<file path="src/rtl/mat_add_ctrl_if.sv">
// Command/result handshake bundle between the command decoder and mat_add_ctrl.
// The controller is the slave: it accepts commands and offers results.
interface mat_add_ctrl_if;
   logic         cmd_valid;
   logic         cmd_ready;
   logic [1:0]   cmd_op;
   logic [63:0]  cmd_mat_A;
   logic [63:0]  cmd_mat_B;
   logic         res_valid;
   logic         res_ready;
   logic [159:0] res_data;
   logic         res_err;

   modport master (
      output cmd_valid, cmd_op, cmd_mat_A, cmd_mat_B, res_ready,
      input  cmd_ready, res_valid, res_data, res_err
   );

   modport slave (
      input  cmd_valid, cmd_op, cmd_mat_A, cmd_mat_B, res_ready,
      output cmd_ready, res_valid, res_data, res_err
   );
endinterface

</file>
<file path="src/rtl/mat_add_ctrl.sv">
// Command-level sequencer for the 4x4 add/subtract datapath.
// Accepts one ADD/SUB command, clears and starts the datapath, waits for its
// finish flag (with a timeout), and hands the 160-bit result back.
module mat_add_ctrl #(
   parameter int TIMEOUT = 16   // WAIT cycles without finish before abort, 10..255
) (
   input  logic           clk,
   input  logic           rst,
   mat_add_ctrl_if.slave  bus,
   output logic [63:0]    path_mat_A,
   output logic [63:0]    path_mat_B,
   output logic           path_add_en,
   output logic           path_sign,
   output logic           path_rst,
   input  logic [159:0]   path_mat_out,
   input  logic           path_finish,
   output logic [7:0]     op_count
);

   typedef enum logic [2:0] {
      IDLE = 3'd0,
      CLR  = 3'd1,
      RUN  = 3'd2,
      WAIT = 3'd3,
      DONE = 3'd4
   } state_t;

   // Last counter value of the WAIT window; the op aborts when it is reached.
   localparam logic [7:0] TMO_LAST = 8'(TIMEOUT - 1);

   state_t         state_reg,  state_next;
   logic [63:0]    mat_a_reg,  mat_a_next;
   logic [63:0]    mat_b_reg,  mat_b_next;
   logic           sign_reg,   sign_next;
   logic [159:0]   data_reg,   data_next;
   logic           err_reg,    err_next;
   logic [7:0]     tmo_reg,    tmo_next;
   logic [7:0]     count_reg,  count_next;

   logic           op_legal;

   // Only ADD (00) and SUB (01) are legal; the sign bit is cmd_op[0].
   assign op_legal = (bus.cmd_op[1] == 1'b0);

   // State register.
   always_ff @(posedge clk) begin
      if (rst) begin
         state_reg <= IDLE;
      end else begin
         state_reg <= state_next;
      end
   end

   // Datapath-facing operand latches, result capture, timeout and op counters.
   always_ff @(posedge clk) begin
      if (rst) begin
         mat_a_reg <= '0;
         mat_b_reg <= '0;
         sign_reg  <= 1'b0;
         data_reg  <= '0;
         err_reg   <= 1'b0;
         tmo_reg   <= '0;
         count_reg <= '0;
      end else begin
         mat_a_reg <= mat_a_next;
         mat_b_reg <= mat_b_next;
         sign_reg  <= sign_next;
         data_reg  <= data_next;
         err_reg   <= err_next;
         tmo_reg   <= tmo_next;
         count_reg <= count_next;
      end
   end

   // Next-state and register-update logic; every value holds unless changed.
   always_comb begin
      state_next = state_reg;
      mat_a_next = mat_a_reg;
      mat_b_next = mat_b_reg;
      sign_next  = sign_reg;
      data_next  = data_reg;
      err_next   = err_reg;
      tmo_next   = tmo_reg;
      count_next = count_reg;

      unique case (state_reg)
         IDLE: begin
            if (bus.cmd_valid) begin
               mat_a_next = bus.cmd_mat_A;
               mat_b_next = bus.cmd_mat_B;
               if (op_legal) begin
                  sign_next  = bus.cmd_op[0];
                  state_next = CLR;
               end else begin
                  // Illegal opcode: report an error without touching the datapath.
                  data_next  = '0;
                  err_next   = 1'b1;
                  state_next = DONE;
               end
            end
         end
         CLR: begin
            // A finish flag left over from the previous op is ignored here.
            state_next = RUN;
         end
         RUN: begin
            tmo_next   = '0;
            state_next = WAIT;
         end
         WAIT: begin
            tmo_next = tmo_reg + 8'd1;
            if (path_finish) begin
               // Finish has priority over a timeout in the same cycle.
               data_next  = path_mat_out;
               err_next   = 1'b0;
               count_next = count_reg + 8'd1;
               state_next = DONE;
            end else if (tmo_reg == TMO_LAST) begin
               data_next  = '0;
               err_next   = 1'b1;
               state_next = DONE;
            end
         end
         DONE: begin
            if (bus.res_ready) begin
               state_next = IDLE;
            end
         end
         default: begin
            state_next = IDLE;
         end
      endcase
   end

   // Outputs decoded from the registered state; path_rst also follows rst directly.
   assign bus.cmd_ready = (state_reg == IDLE) && !rst;
   assign bus.res_valid = (state_reg == DONE);
   assign bus.res_data  = data_reg;
   assign bus.res_err   = err_reg;
   assign path_mat_A    = mat_a_reg;
   assign path_mat_B    = mat_b_reg;
   assign path_sign     = sign_reg;
   assign path_add_en   = (state_reg == RUN);
   assign path_rst      = rst || (state_reg == CLR);
   assign op_count      = count_reg;

endmodule

</file>
<file path="src/flat_wrapper.sv">
// flat-port wrapper written by rule: the top's interface ports become plain ports
module mat_add_ctrl_flat 
#(
   parameter int TIMEOUT = 16                                                      
)
  (clk, rst, path_mat_A, path_mat_B, path_add_en, path_sign, path_rst, path_mat_out, path_finish, op_count, bus_cmd_valid, bus_cmd_op, bus_cmd_mat_A, bus_cmd_mat_B, bus_res_ready, bus_cmd_ready, bus_res_valid, bus_res_data, bus_res_err);
  mat_add_ctrl_if bus_i ();
  input  logic clk;
  input  logic rst;
  output logic [63:0] path_mat_A;
  output logic [63:0] path_mat_B;
  output logic path_add_en;
  output logic path_sign;
  output logic path_rst;
  input  logic [159:0] path_mat_out;
  input  logic path_finish;
  output logic [7:0] op_count;
  input wire logic [$bits(bus_i.cmd_valid)-1:0] bus_cmd_valid;
  input wire logic [$bits(bus_i.cmd_op)-1:0] bus_cmd_op;
  input wire logic [$bits(bus_i.cmd_mat_A)-1:0] bus_cmd_mat_A;
  input wire logic [$bits(bus_i.cmd_mat_B)-1:0] bus_cmd_mat_B;
  input wire logic [$bits(bus_i.res_ready)-1:0] bus_res_ready;
  output wire logic [$bits(bus_i.cmd_ready)-1:0] bus_cmd_ready;
  output wire logic [$bits(bus_i.res_valid)-1:0] bus_res_valid;
  output wire logic [$bits(bus_i.res_data)-1:0] bus_res_data;
  output wire logic [$bits(bus_i.res_err)-1:0] bus_res_err;
  assign bus_i.cmd_valid = bus_cmd_valid;
  assign bus_i.cmd_op = bus_cmd_op;
  assign bus_i.cmd_mat_A = bus_cmd_mat_A;
  assign bus_i.cmd_mat_B = bus_cmd_mat_B;
  assign bus_i.res_ready = bus_res_ready;
  assign bus_cmd_ready = bus_i.cmd_ready;
  assign bus_res_valid = bus_i.res_valid;
  assign bus_res_data = bus_i.res_data;
  assign bus_res_err = bus_i.res_err;
  mat_add_ctrl #(.TIMEOUT(TIMEOUT)) u_core (.clk(clk), .rst(rst), .bus(bus_i), .path_mat_A(path_mat_A), .path_mat_B(path_mat_B), .path_add_en(path_add_en), .path_sign(path_sign), .path_rst(path_rst), .path_mat_out(path_mat_out), .path_finish(path_finish), .op_count(op_count));
endmodule
</file>
<file path="config.mk">
export PLATFORM = ihp-sg13g2
export DESIGN_NAME = mat_add_ctrl_flat
export DESIGN_NICKNAME = d
export VERILOG_FILES = /design/src/rtl/mat_add_ctrl_if.sv /design/src/rtl/mat_add_ctrl.sv /design/src/flat_wrapper.sv
export SDC_FILE = /design/constraint.sdc
export NUM_CORES = 1
export LEC_CHECK = 0
export ABC_AREA = 1
export ABC_CLOCK_PERIOD_IN_PS = 1400
export BUFFER_PORTS_ARGS = -buffer_cell sg13g2_buf_4
export CORE_MARGIN = 17
export CORE_UTILIZATION = 49
export DETAILED_ROUTE_END_ITERATION = 8
export PLACE_DENSITY = 0.82
export REMOVE_ABC_BUFFERS = 1
export SYNTH_ARGS = -nofsm -noshare
export SYNTH_HDL_FRONTEND = slang
export SYNTH_SLANG_ARGS = --single-unit
</file>
<file path="constraint.sdc">
create_clock -name clk -period 1.4 [get_ports clk]
set_clock_uncertainty 0.15 [all_clocks]
set_input_delay 0.21 -clock clk [delete_from_list [all_inputs] [get_ports clk]]
set_output_delay 0.21 -clock clk [all_outputs]
set_load 0.02 [all_outputs]
</file>
==> results of run 1 <==
==> final cells by class <==
| cell class | instances | area, µm² | share of cell area (%) |
|---|---|---|---|
| inverter | 147 | 807.4 | 1.831 |
| sequential | 309 | 15140 | 34.34 |
| tie | 309 | 2243 | 5.086 |
| timing repair buffer | 1091 | 16320 | 37.01 |
| multi-input combinational | 821 | 7533 | 17.09 |
| clock buffer | 50 | 2050 | 4.650 |
==> cells by family after synthesis <==
kind of cell,after synthesis
DFF,309
buffers and inverters,246
other,1
AOI/OAI and AO/OA,434
and+or+nand+nor,387
==> worst register-to-register path, delay by kind of cell (launching register included) <==
family	cells	stage delay [ps]
AOI/OAI and AO/OA	1	120
buffers and inverters	5	460
DFF	1	190
and+or+nand+nor	5	380
==> synth_stat cells <==
cell type and instances:
o21ai_1 134, nor4_1 2, buf_1 42, a21oi_1 299, nor2_1 21, inv_1 147, nor3_1 11, a21o_1 1
tiehi 1, nor2b_2 2, nor3_2 3, nand2_1 332, nand4_1 1, buf_2 31, and2_1 4, nand2_2 2
dfrbpq_1 309, buf_8 12, nor2b_1 2, buf_4 14, nand3_1 4, and3_1 1, nand2b_1 2
==> routing by layer <==
metal | GRT usage (%) | up-vias | routed length [µm]
Metal1 | - | 7098 | -
Metal2 | 48.49 | 8774 | 51630
Metal3 | 29.97 | 1991 | 49990
Metal4 | 2.908 | 125 | 17410
Metal5 | 0.3555 | - | 1577
==> layout by cell type, fill, tap and decap left out, types with 2 or more instances in the layout <==
| cell type | n |
|---|---|
| nand2_1 | 269 |
| nand2_2 | 65 |
| inv_1 | 145 |
| nor3_1 | 9 |
| nor3_2 | 5 |
| buf_8 | 68 |
| nand3_1 | 4 |
| o21ai_1 | 134 |
| dfrbpq_1 | 306 |
| nor2_1 | 16 |
| buf_4 | 619 |
| a21oi_2 | 77 |
| a21oi_1 | 222 |
| dlygate4sd3_1 | 289 |
| nor2_2 | 5 |
| nor4_1 | 2 |
| buf_1 | 79 |
| nand2b_1 | 2 |
| and2_1 | 4 |
| buf_16 | 47 |
| nor2b_2 | 2 |
| dfrbpq_2 | 3 |
| buf_2 | 39 |
| tiehi | 309 |
| nor2b_1 | 2 |
==> worst paths after layout <==
kind | from | to | cells past startpoint
setup reg to reg | u_core.state_reg[2] | u_core.bus.res_data[139] | 11
hold reg to reg | u_core.bus.res_err | u_core.bus.res_err | 2
hold / removal | bus_res_ready | u_core.state_reg[2] | 4
setup / recovery | u_core.state_reg[2] | u_core.bus.res_data[139] | 11
==> timing repair <==
item | CTS | global route
cloned | 0 | 0
gates resized for setup | 15 | 273
hold endpoints to repair | 291 | 0
hold buffers | 289 | 0
pin swaps | 1 | 18
setup buffers | 2 | 16
setup endpoints to repair | 67 | 277
==> power by group through the flow <==
stage	logic, mW	registers [mW]	clock network (mW)
floorplan	0.800	13.1	0
global placement	2.70	13.0	0
detailed placement	2.76	13.0	0
CTS	3.33	12.9	7.24
global route	4.29	13.0	7.79
finish	4.17	13.0	7.63
==> metrics by stage <==
| stage | setup WS [ps] | hold WS [ps] | TNS, ps | cells |
|---|---|---|---|---|
| 2_1_floorplan | -4921 | 112.7 | -888050 | 1586 |
| 3_3_place_gp | 10.92 | 126.6 | 0 | 2369 |
| 3_5_place_dp | -66.09 | 133.2 | -971.9 | 2370 |
| 4_1_cts | -23.23 | 2.227 | -56.89 | 2711 |
| 5_1_grt | -131.6 | 7.118 | -6373 | 2727 |
| 6_report | -58.29 | 11.16 | -430.9 | 2727 |
==> reports/metrics.yaml, run 1 <==
worst_setup_path:
  worstPathMaxFanout: 8
  cpLargestDelayFamily: "buffers and inverters"
  cpPeakStageDelay_ps: 190
  path_class: "register to register"
  startpoint_type: "register"
  path_cells: "inv_2 > nand3_1 > buf_2 > nor2_2 > nand2_2 > nand2_2 > buf_8 > buf_8 > buf_2 > nand2_1 > a21oi_1"
  cp_slowest_cell: "dfrbpq_2"
  cp.required_ps: 1410
  reg2reg_slack_ps: -60
  end_kind: "register"
  path_buf_inv: 5
  crit_arrival_ps: 1470
layout:
  n_antenna_cell: 0
  largest_reg_flops: 160
  final_core_util_pct: 92.89
  nets: 3022
  syn2layout_area_growth_pct: 84.72
  nFillCells: 845
  drive_above_1_share_pct: 34.18
  final_area_mm2: 0.04409
floorplanning:
  die_h_um: 254.7
  start_util_pct: 50.28
  core-area_mm2: 0.04747
  core.rowCount: 57
  die-area_mm2: 0.06488
  n_tap_cell: 0
  die_w_um: 254.7
  ios: 597
synthesis:
  synth_comb_area_leader: "compound AO/OA/AOI/OAI gates"
  synth-simple-area-share_pct: 12.20
  synth-seq-cells: 309
  synthTopCellsByArea: "dfrbpq_1 (63%), a21oi_1 (11%), nand2_1 (10%), o21ai_1 (5.1%), inv_1 (3.4%)"
  synth_compound_area_share_pct: 16.51
  yosysUniqueCellTypes: 23
  synth_top_area_cell: "dfrbpq_1"
  netlist_area_mm2: 0.02387
  ys_warn_count: 1
  muxShareOfSynthArea_pct: 0
  synth-seq-area-share_pct: 63.42
  synth-xor-area-share_pct: 0
  synth_top_area_share_pct: 63.42
  syn_area_per_cell_um2: 17.33
  synth_cells: 1377
drt:
  drcViolationCount: 0
  wl_per_cell_um: 44.23
  drt_wl_total_um: 120600
  post_drt_via_cell_ratio: 6.596
  drt-pass1-iter-count: 5
  vias: 17990
  drtIter0Drc: 2724
  ant_nets: 0
timing:
  max_freq_ghz: 0.6857
  final_hold_viol_count: 0
  drv_fanout: 0
  slew_headroom_pct: 86.54
  slew_viol_final: 0
  finalCriticalPeriod_ps: 1458
  rsz0062_at_grt: "yes"
  setup_slack_ps: -58.29
  worstMarginPinSlew_ps: 337.4
  finalSetupViolCount: 23
  fin_crit_sh_pct: 104.2
clocking:
  cts_root_buf: "buf_8"
  tritoncts: "done"
  clock-sinks: 309
  h-tree-depth: 3
  clk_path_buf_depth: 3
  numCtsBuffers: 48
  clk_pin_slew_ps: 30
  clock_latency_ps: 310
min_path:
  hp-class: "input port to register"
pwr:
  pwr-share-comb_pct: 16.8
  pwr_density_cell_mw_per_mm2: 562.0
  power.switching_mw: 5.393
  pwr-share-seq_pct: 52.4
  switching_share_pct: 21.76
  ir_drop_mv: 13.62
  intPower_mw: 19.39
  total_power_mw: 24.78
  p_clk_share_pct: 30.8
  p_leak_nw: 819.7
global_routing:
  grt_pass1_vias: 16220
  grt_max_degree: 9
  antenna_found_initial: 0
  grt_overflow_total: 0
  grt_use_total_pct: 19.88
  grt_pass1_wl_um: 143500
outcome:
  violations: "setup timing"
  status: "finished with violations"
placement:
  io_buffers: 596
  gp_congestion: 0.6399
  placed_area_mm2: 0.03570
  dpl.hpwl_um: 58580
run:
  max_cap_viol_count: 0
Note: power is estimated with default switching activity, not from simulation.
==> inputs of run 2 (changes only) <==
ABC_AREA = not set   (was 1)
==> run 2 against run 1 <==
Maximum frequency down 7.5%. Worst setup slack worse by 120 ps. Clock power fell by 0.8%. Largest power group unchanged. Sequential power shrank 3%. Register-to-register slack worse by 120 ps. Sequential share of layout area up 0.62 points. Combinational power down 14%. The run still ends with setup timing unresolved. Routed wire length fell by 6.1%. Cell count decreased by 6.8%. Critical endpoint is now u_core.bus.res_data[114]. Worst hold slack improved by 12 ps. Via count is 8.0% lower.
==> reports/metrics.yaml, run 2 <==
floorplanning:
  core.rowCount: 57  # unchanged
  die_w_um: 254.1  # -0.24%
  die_h_um: 254.1  # -0.24%
  n_tap_cell: 0  # unchanged
  start_util_pct: 50.22  # -0.060 points
  core-area_mm2: 0.04726  # -0.44%
  ios: 597  # unchanged
  die-area_mm2: 0.06457  # -0.48%
synthesis:
  netlist_area_mm2: 0.02374  # -0.55%
  syn_area_per_cell_um2: 19.88  # +15%
  ys_warn_count: 1  # unchanged
  synth_top_area_cell: "dfrbpq_1"
  synth_cells: 1194  # -13%
  yosysUniqueCellTypes: 29  # +26%
  synthTopCellsByArea: "dfrbpq_1 (64%), a21o_1 (8.6%), nand2_1 (8.1%), and2_1 (6.3%), a21oi_1 (5.1%)"
  yosysMostFrequentCell: "dfrbpq_1"
  synthTopCellsByCount: "dfrbpq_1 (309), nand2_1 (265), and2_1 (166)"
  synth-seq-area-share_pct: 63.77  # +0.35 points
  ys.flop_type: "dfrbpq_1"
  synth_top_area_share_pct: 63.77  # +0.35 points
  synth-seq-cells: 309  # unchanged
global_routing:
  grt_max_degree: 9  # unchanged
  grt_use_total_pct: 19.40  # -0.47 points
  grt_pass1_vias: 15310  # -5.6%
  antenna_found_initial: 0  # unchanged
  grt_pass1_wl_um: 138600  # -3.4%
  grt_overflow_total: 0  # unchanged
outcome:
  violations: "setup timing"
  status: "finished with violations"
drt:
  vias: 16540  # -8.0%
  wl_per_cell_um: 44.59  # +0.82%
  drt-metal2-wl_um: 50820  # -1.6%
  drt_wl_total_um: 113300  # -6.1%
  drcViolationCount: 0  # unchanged
  dr_wl_metal4_um: 13100  # -25%
  ant_nets: 0  # unchanged
  route.metal3.wl_um: 48130  # -3.7%
  drt-pass1-iter-count: 5  # unchanged
  drtIter0Drc: 2043  # -25%
  post_drt_via_cell_ratio: 6.510  # -1.3%
timing:
  final_hold_viol_count: 0  # unchanged
  slew_viol_final: 0  # unchanged
  rsz0062_at_grt: "yes"
  tns_ps: -18450  # -18020 ps
  setup_slack_ps: -175.8  # -117.5 ps
  finalSetupViolCount: 177  # +670%
  slew_headroom_pct: 85.04  # -1.5 points
  drv_fanout: 0  # unchanged
  worstMarginPinSlew_ps: 375.1  # +37.63 ps
  fin_crit_sh_pct: 112.6  # +8.4 points
  finalCriticalPeriod_ps: 1576  # +117.5 ps
  max_freq_ghz: 0.6346  # -7.5%
worst_setup_path:
  startpoint: "u_core.state_reg[0]"
  end_kind: "register"
  cp.required_ps: 1420  # about the same
  startpoint_type: "register"
  worstPathMaxFanout: 8  # unchanged
  regToRegStartpoint: "u_core.state_reg[0]"
  crit_arrival_ps: 1600  # +130 ps
  path_class: "register to register"
clocking:
  h-tree-depth: 3  # unchanged
  clk_pin_slew_ps: 30  # about the same
  numCtsBuffers: 48  # unchanged
  cts_root_buf: "buf_8"
  clock_latency_ps: 310  # about the same
  clock-sinks: 309  # unchanged
  clk_path_buf_depth: 3  # unchanged
  tritoncts: "done"
layout:
  drive_above_1_share_pct: 31.56  # -2.6 points
  syn2layout_area_growth_pct: 82.48
  instances_no_fill: 2541  # -6.8%
  n_antenna_cell: 0  # unchanged
  nets: 2836  # -6.2%
  most-common-layout-cells: "buf_4 (616), tiehi (309), dfrbpq_1 (306)"
  largest_reg_flops: 160  # unchanged
  final_core_util_pct: 91.65  # -1.2 points
  final_common_cell: "buf_4"
pwr:
  pwr_density_cell_mw_per_mm2: 549.6  # -2.2%
  total_power_mw: 23.81  # -3.9%
  ir_drop_mv: 21.25  # +56%
  p_leak_nw: 846.8  # +3.3%
run:
  max_cap_viol_count: 0  # unchanged
placement:
  gp_congestion: 0.6508  # +1.7%
  place_inst: 2187  # -7.7%
  dpl.hpwl_um: 57550  # -1.8%
  io_buffers: 596  # unchanged
min_path:
  min_from: "path_mat_out[1]"
  hp-class: "input port to register"
-- run 2: timing repair --
item,CTS,global route
hold buffers,288,0
gates resized for setup,23,159
pin swaps,6,53
endpoints found under the hold margin,286,0
setup buffers,7,11
setup endpoints to repair,90,253
-- run 2: critical path: stages (launching register included) --
cell and delay (ps):
dfrbpq_2 220, nand3b_1 230, inv_1 100, a221oi_1 130
nor2_1 130, buf_8 140, buf_16 100, buf_8 80
a21o_1 150
-- run 2: layout make-up --
type / count / area [µm²]
clock buffers: 50 / 2050
fillers: 933 / 3946
inverters: 4 / 21.77
multi-input cells: 793 / 7591
flip-flops and latches: 309 / 15140
tie cells: 309 / 2243
repair buffers: 1076 / 16270
-- run 2: per-stage QoR --
stage               hold WS [ps]  worst slack, ps  cell area [µm²]
global route              -5.373           -231.9            43320
floorplan                  112.7            -3624            24800
finish                     22.77           -175.8            43320
global placement           136.8           -3.442            35130
detailed placement         143.0           -172.1            35150
CTS                        4.679           0.4104            42050
-- run 2: kinds of logic after synthesis --
family / after synthesis / share of synthesized area, %
AND/OR/NAND/NOR: 480 / 16.39
XOR/XNOR: 15 / 0.9172
buffers and inverters: 91 / 5.014
flip-flops: 309 / 63.77
AO/OA/AOI/OAI: 298 / 13.88
other: 1 / 0.03057
-- run 2: layer usage --
| metal | vias to the layer above | share of wire [%] | GRT usage [%] |
|---|---|---|---|
| Metal2 | 8302 | 45 | 46.72 |
| Metal5 | - | 1.1 | 0.2236 |
| Metal1 | 6577 | - | - |
| Metal3 | 1560 | 42 | 30.46 |
| Metal4 | 102 | 12 | 2.108 |
-- run 2: final timing paths --
kind	end	cells past startpoint	slack (ps)
hold / removal	u_core.bus.res_data[1]	3	20
setup reg to reg	u_core.bus.res_data[114]	8	-180
hold reg to reg	u_core.path_mat_B[38]	2	160
setup / recovery	u_core.bus.res_data[114]	8	-180
-- run 2: report_power, final --
part           internal, mW  switching, mW
combinational          1.84           1.74
sequential             12.4          0.203
clock                  4.67           2.90
==> inputs of run 3 (changes only) <==
CELL_PAD_IN_SITES_DETAIL_PLACEMENT = 1   (was not set)
CELL_PAD_IN_SITES_GLOBAL_PLACEMENT = 2   (was not set)
CORE_UTILIZATION = 32   (was 49)
PLACE_DENSITY = not set   (was 0.82)
PLACE_DENSITY_LB_ADDON = 0.1   (was not set)
==> run 3 against run 2 <==
The run still ends with setup timing unresolved. Critical endpoint is now u_core.bus.res_data[2]. Sequential share of layout area rose by 0.15 points. Register-to-register slack improved by 120 ps. Worst setup slack improved by 120 ps. Global-route usage down 8.6 points. Utilization shrank 32 points.
==> reports/metrics.yaml, run 3 (synthesis gave the netlist of run 2 again) <==
clocking:
  numCtsBuffers: 48  # unchanged
  clk_pin_slew_ps: 30  # about the same
  tritoncts: "done"
  clock_latency_ps: 320  # about the same
  cts_root_buf: "buf_8"
  clk_path_buf_depth: 3  # unchanged
  clock-sinks: 309  # unchanged
  h-tree-depth: 3  # unchanged
placement:
  gp_congestion: 0.6259  # -3.8%
  io_buffers: 596  # unchanged
  dpl.hpwl_um: 60620  # +5.3%
  dp_slack_ps: -194.4  # -22.34 ps
  place_inst: 2190  # +0.14%
  placed_area_mm2: 0.03545  # +0.85%
drt:
  wl_per_cell_um: 31.09  # -30%
  drt-metal2-wl_um: 43710  # -14%
  ant_nets: 0  # unchanged
  top_layer_used: "Metal4"
  drtIter0Drc: 437  # -79%
  drt_wl_total_um: 79400  # -30%
  drcViolationCount: 0  # unchanged
  post_drt_via_cell_ratio: 4.843  # -26%
  drt-pass1-iter-count: 4  # -1
  vias: 12370  # -25%
  route.metal3.wl_um: 34890  # -28%
  dr_wl_metal4_um: 800  # -94%
timing:
  max_freq_ghz: 0.6893  # +8.6%
  drv_fanout: 0  # unchanged
  finalSetupViolCount: 67  # -62%
  slew_viol_final: 0  # unchanged
  setup_slack_ps: -50.85  # +125.0 ps
  slew_headroom_pct: 91.64  # +6.6 points
  worstMarginPinSlew_ps: 209.5  # -165.5 ps
  timing.hold.ws_ps: 39.64  # +16.87 ps
  final_hold_viol_count: 0  # unchanged
  rsz0062_at_grt: "yes"
  fin_crit_sh_pct: 103.6  # -8.9 points
  finalCriticalPeriod_ps: 1451  # -125.0 ps
  tns_ps: -1192  # +17260 ps
layout:
  drive_above_1_share_pct: 30.46  # -1.1 points
  nets: 2849  # +0.46%
  syn2layout_area_growth_pct: 81.75
  instances_no_fill: 2554  # +0.51%
  n_antenna_cell: 0  # unchanged
  largest_reg_flops: 160  # unchanged
  final_common_cell: "buf_4"
  most-common-layout-cells: "buf_4 (611), tiehi (309), dfrbpq_1 (304)"
  final_core_util_pct: 59.17  # -32 points
  final_area_mm2: 0.04314  # -0.40%
floorplanning:
  die_h_um: 306.4  # +21%
  ios: 597  # unchanged
  die_w_um: 306.4  # +21%
  core-area_mm2: 0.07291  # +54%
  n_tap_cell: 0  # unchanged
  start_util_pct: 32.56  # -18 points
  die-area_mm2: 0.09386  # +45%
  core.rowCount: 71  # +25%
pwr:
  ir_drop_mv: 17.20  # -19%
  pwr_density_cell_mw_per_mm2: 533.8  # -2.9%
  total_power_mw: 23.03  # -3.3%
  p_leak_nw: 2067  # +140%
run:
  max_cap_viol_count: 0  # unchanged
outcome:
  violations: "setup timing"
  status: "finished with violations"
worst_setup_path:
  path_cells: "nor4_2 > a21oi_2 > a221oi_1 > nor2_2 > buf_8 > buf_16 > buf_16 > buf_16 > a21o_1"
  worstPathMaxFanout: 8  # unchanged
  startpoint_type: "register"
  cp_slowest_cell: "a221oi_1"
  cpLargestDelayFamily: "compound AO/OA/AOI/OAI gates"
  reg2reg_slack_ps: -50  # +120 ps
  cp.required_ps: 1450  # +30 ps
  cpPeakStageDelay_ps: 210  # -20 ps
  path_buf_inv: 4  # unchanged
  crit_arrival_ps: 1510  # -90 ps
  cp_common_cell: "buf_16"
  path_class: "register to register"
  end_kind: "register"
global_routing:
  grt_overflow_total: 0  # unchanged
  antenna_found_initial: 0  # unchanged
  grt_pass1_wl_um: 114400  # -17%
  grt_max_degree: 9  # unchanged
  grt_use_total_pct: 10.81  # -8.6 points
  grt_pass1_vias: 13910  # -9.1%
min_path:
  hp-class: "input port to register"
==> run 3: changes by cell type in the layout (fill, tap and decap cells not counted), moves of 5 or more <==
cell / before / now
a21oi_1: 119 / 127
buf_4: 616 / 611
nand2_1: 245 / 262
buf_1: 86 / 97
buf_16: 58 / 48
a21oi_2: 15 / 7
buf_8: 49 / 62
nand2_2: 20 / 3
==> run 3: repair_timing <==
item                                    CTS  global route
endpoints found under the setup margin  218           261
hold buffers                            291             0
endpoints found under the hold margin   290             0
setup buffers                             7            19
pin swaps                                23            19
gates resized for setup                  30            72
==> run 3: cell type report <==
cell class              count  area (µm²)
multi-input cells         793        7497
tie cells                 309        2243
flip-flops and latches    309       15150
fillers                  4466       29770
clock buffers              50        2050
inverters                   4       21.77
repair buffers           1089       16190
==> run 3: worst register-to-register path, stage by stage (launching register included) <==
cell and delay [ps]:
dfrbpq_1 180, nor4_2 160, a21oi_2 90, a221oi_1 210, nor2_2 80, buf_8 110, buf_16 90, buf_16 70
buf_16 70, a21o_1 110
==> run 3: per-layer routing <==
layer / GRT usage (%) / vias to the layer above
Metal4: 0 / 0
Metal1: - / 6596
Metal3: 17.25 / 115
Metal2: 26.91 / 5658
Metal5: 0 / -
==> run 3: final timing paths <==
check,endpoint,cells past startpoint,startpoint
hold / removal,u_core.path_mat_A[44],3,rst
hold reg to reg,u_core.path_mat_A[44],2,u_core.path_mat_A[44]
setup / recovery,u_core.bus.res_data[2],9,u_core.tmo_reg[7]
setup reg to reg,u_core.bus.res_data[2],9,u_core.tmo_reg[7]
==> run 3: report_power, final <==
group | switching (mW) | internal [mW]
Sequential | 0.133 | 12.4
Combinational | 1.37 | 1.77
Clock | 2.64 | 4.66
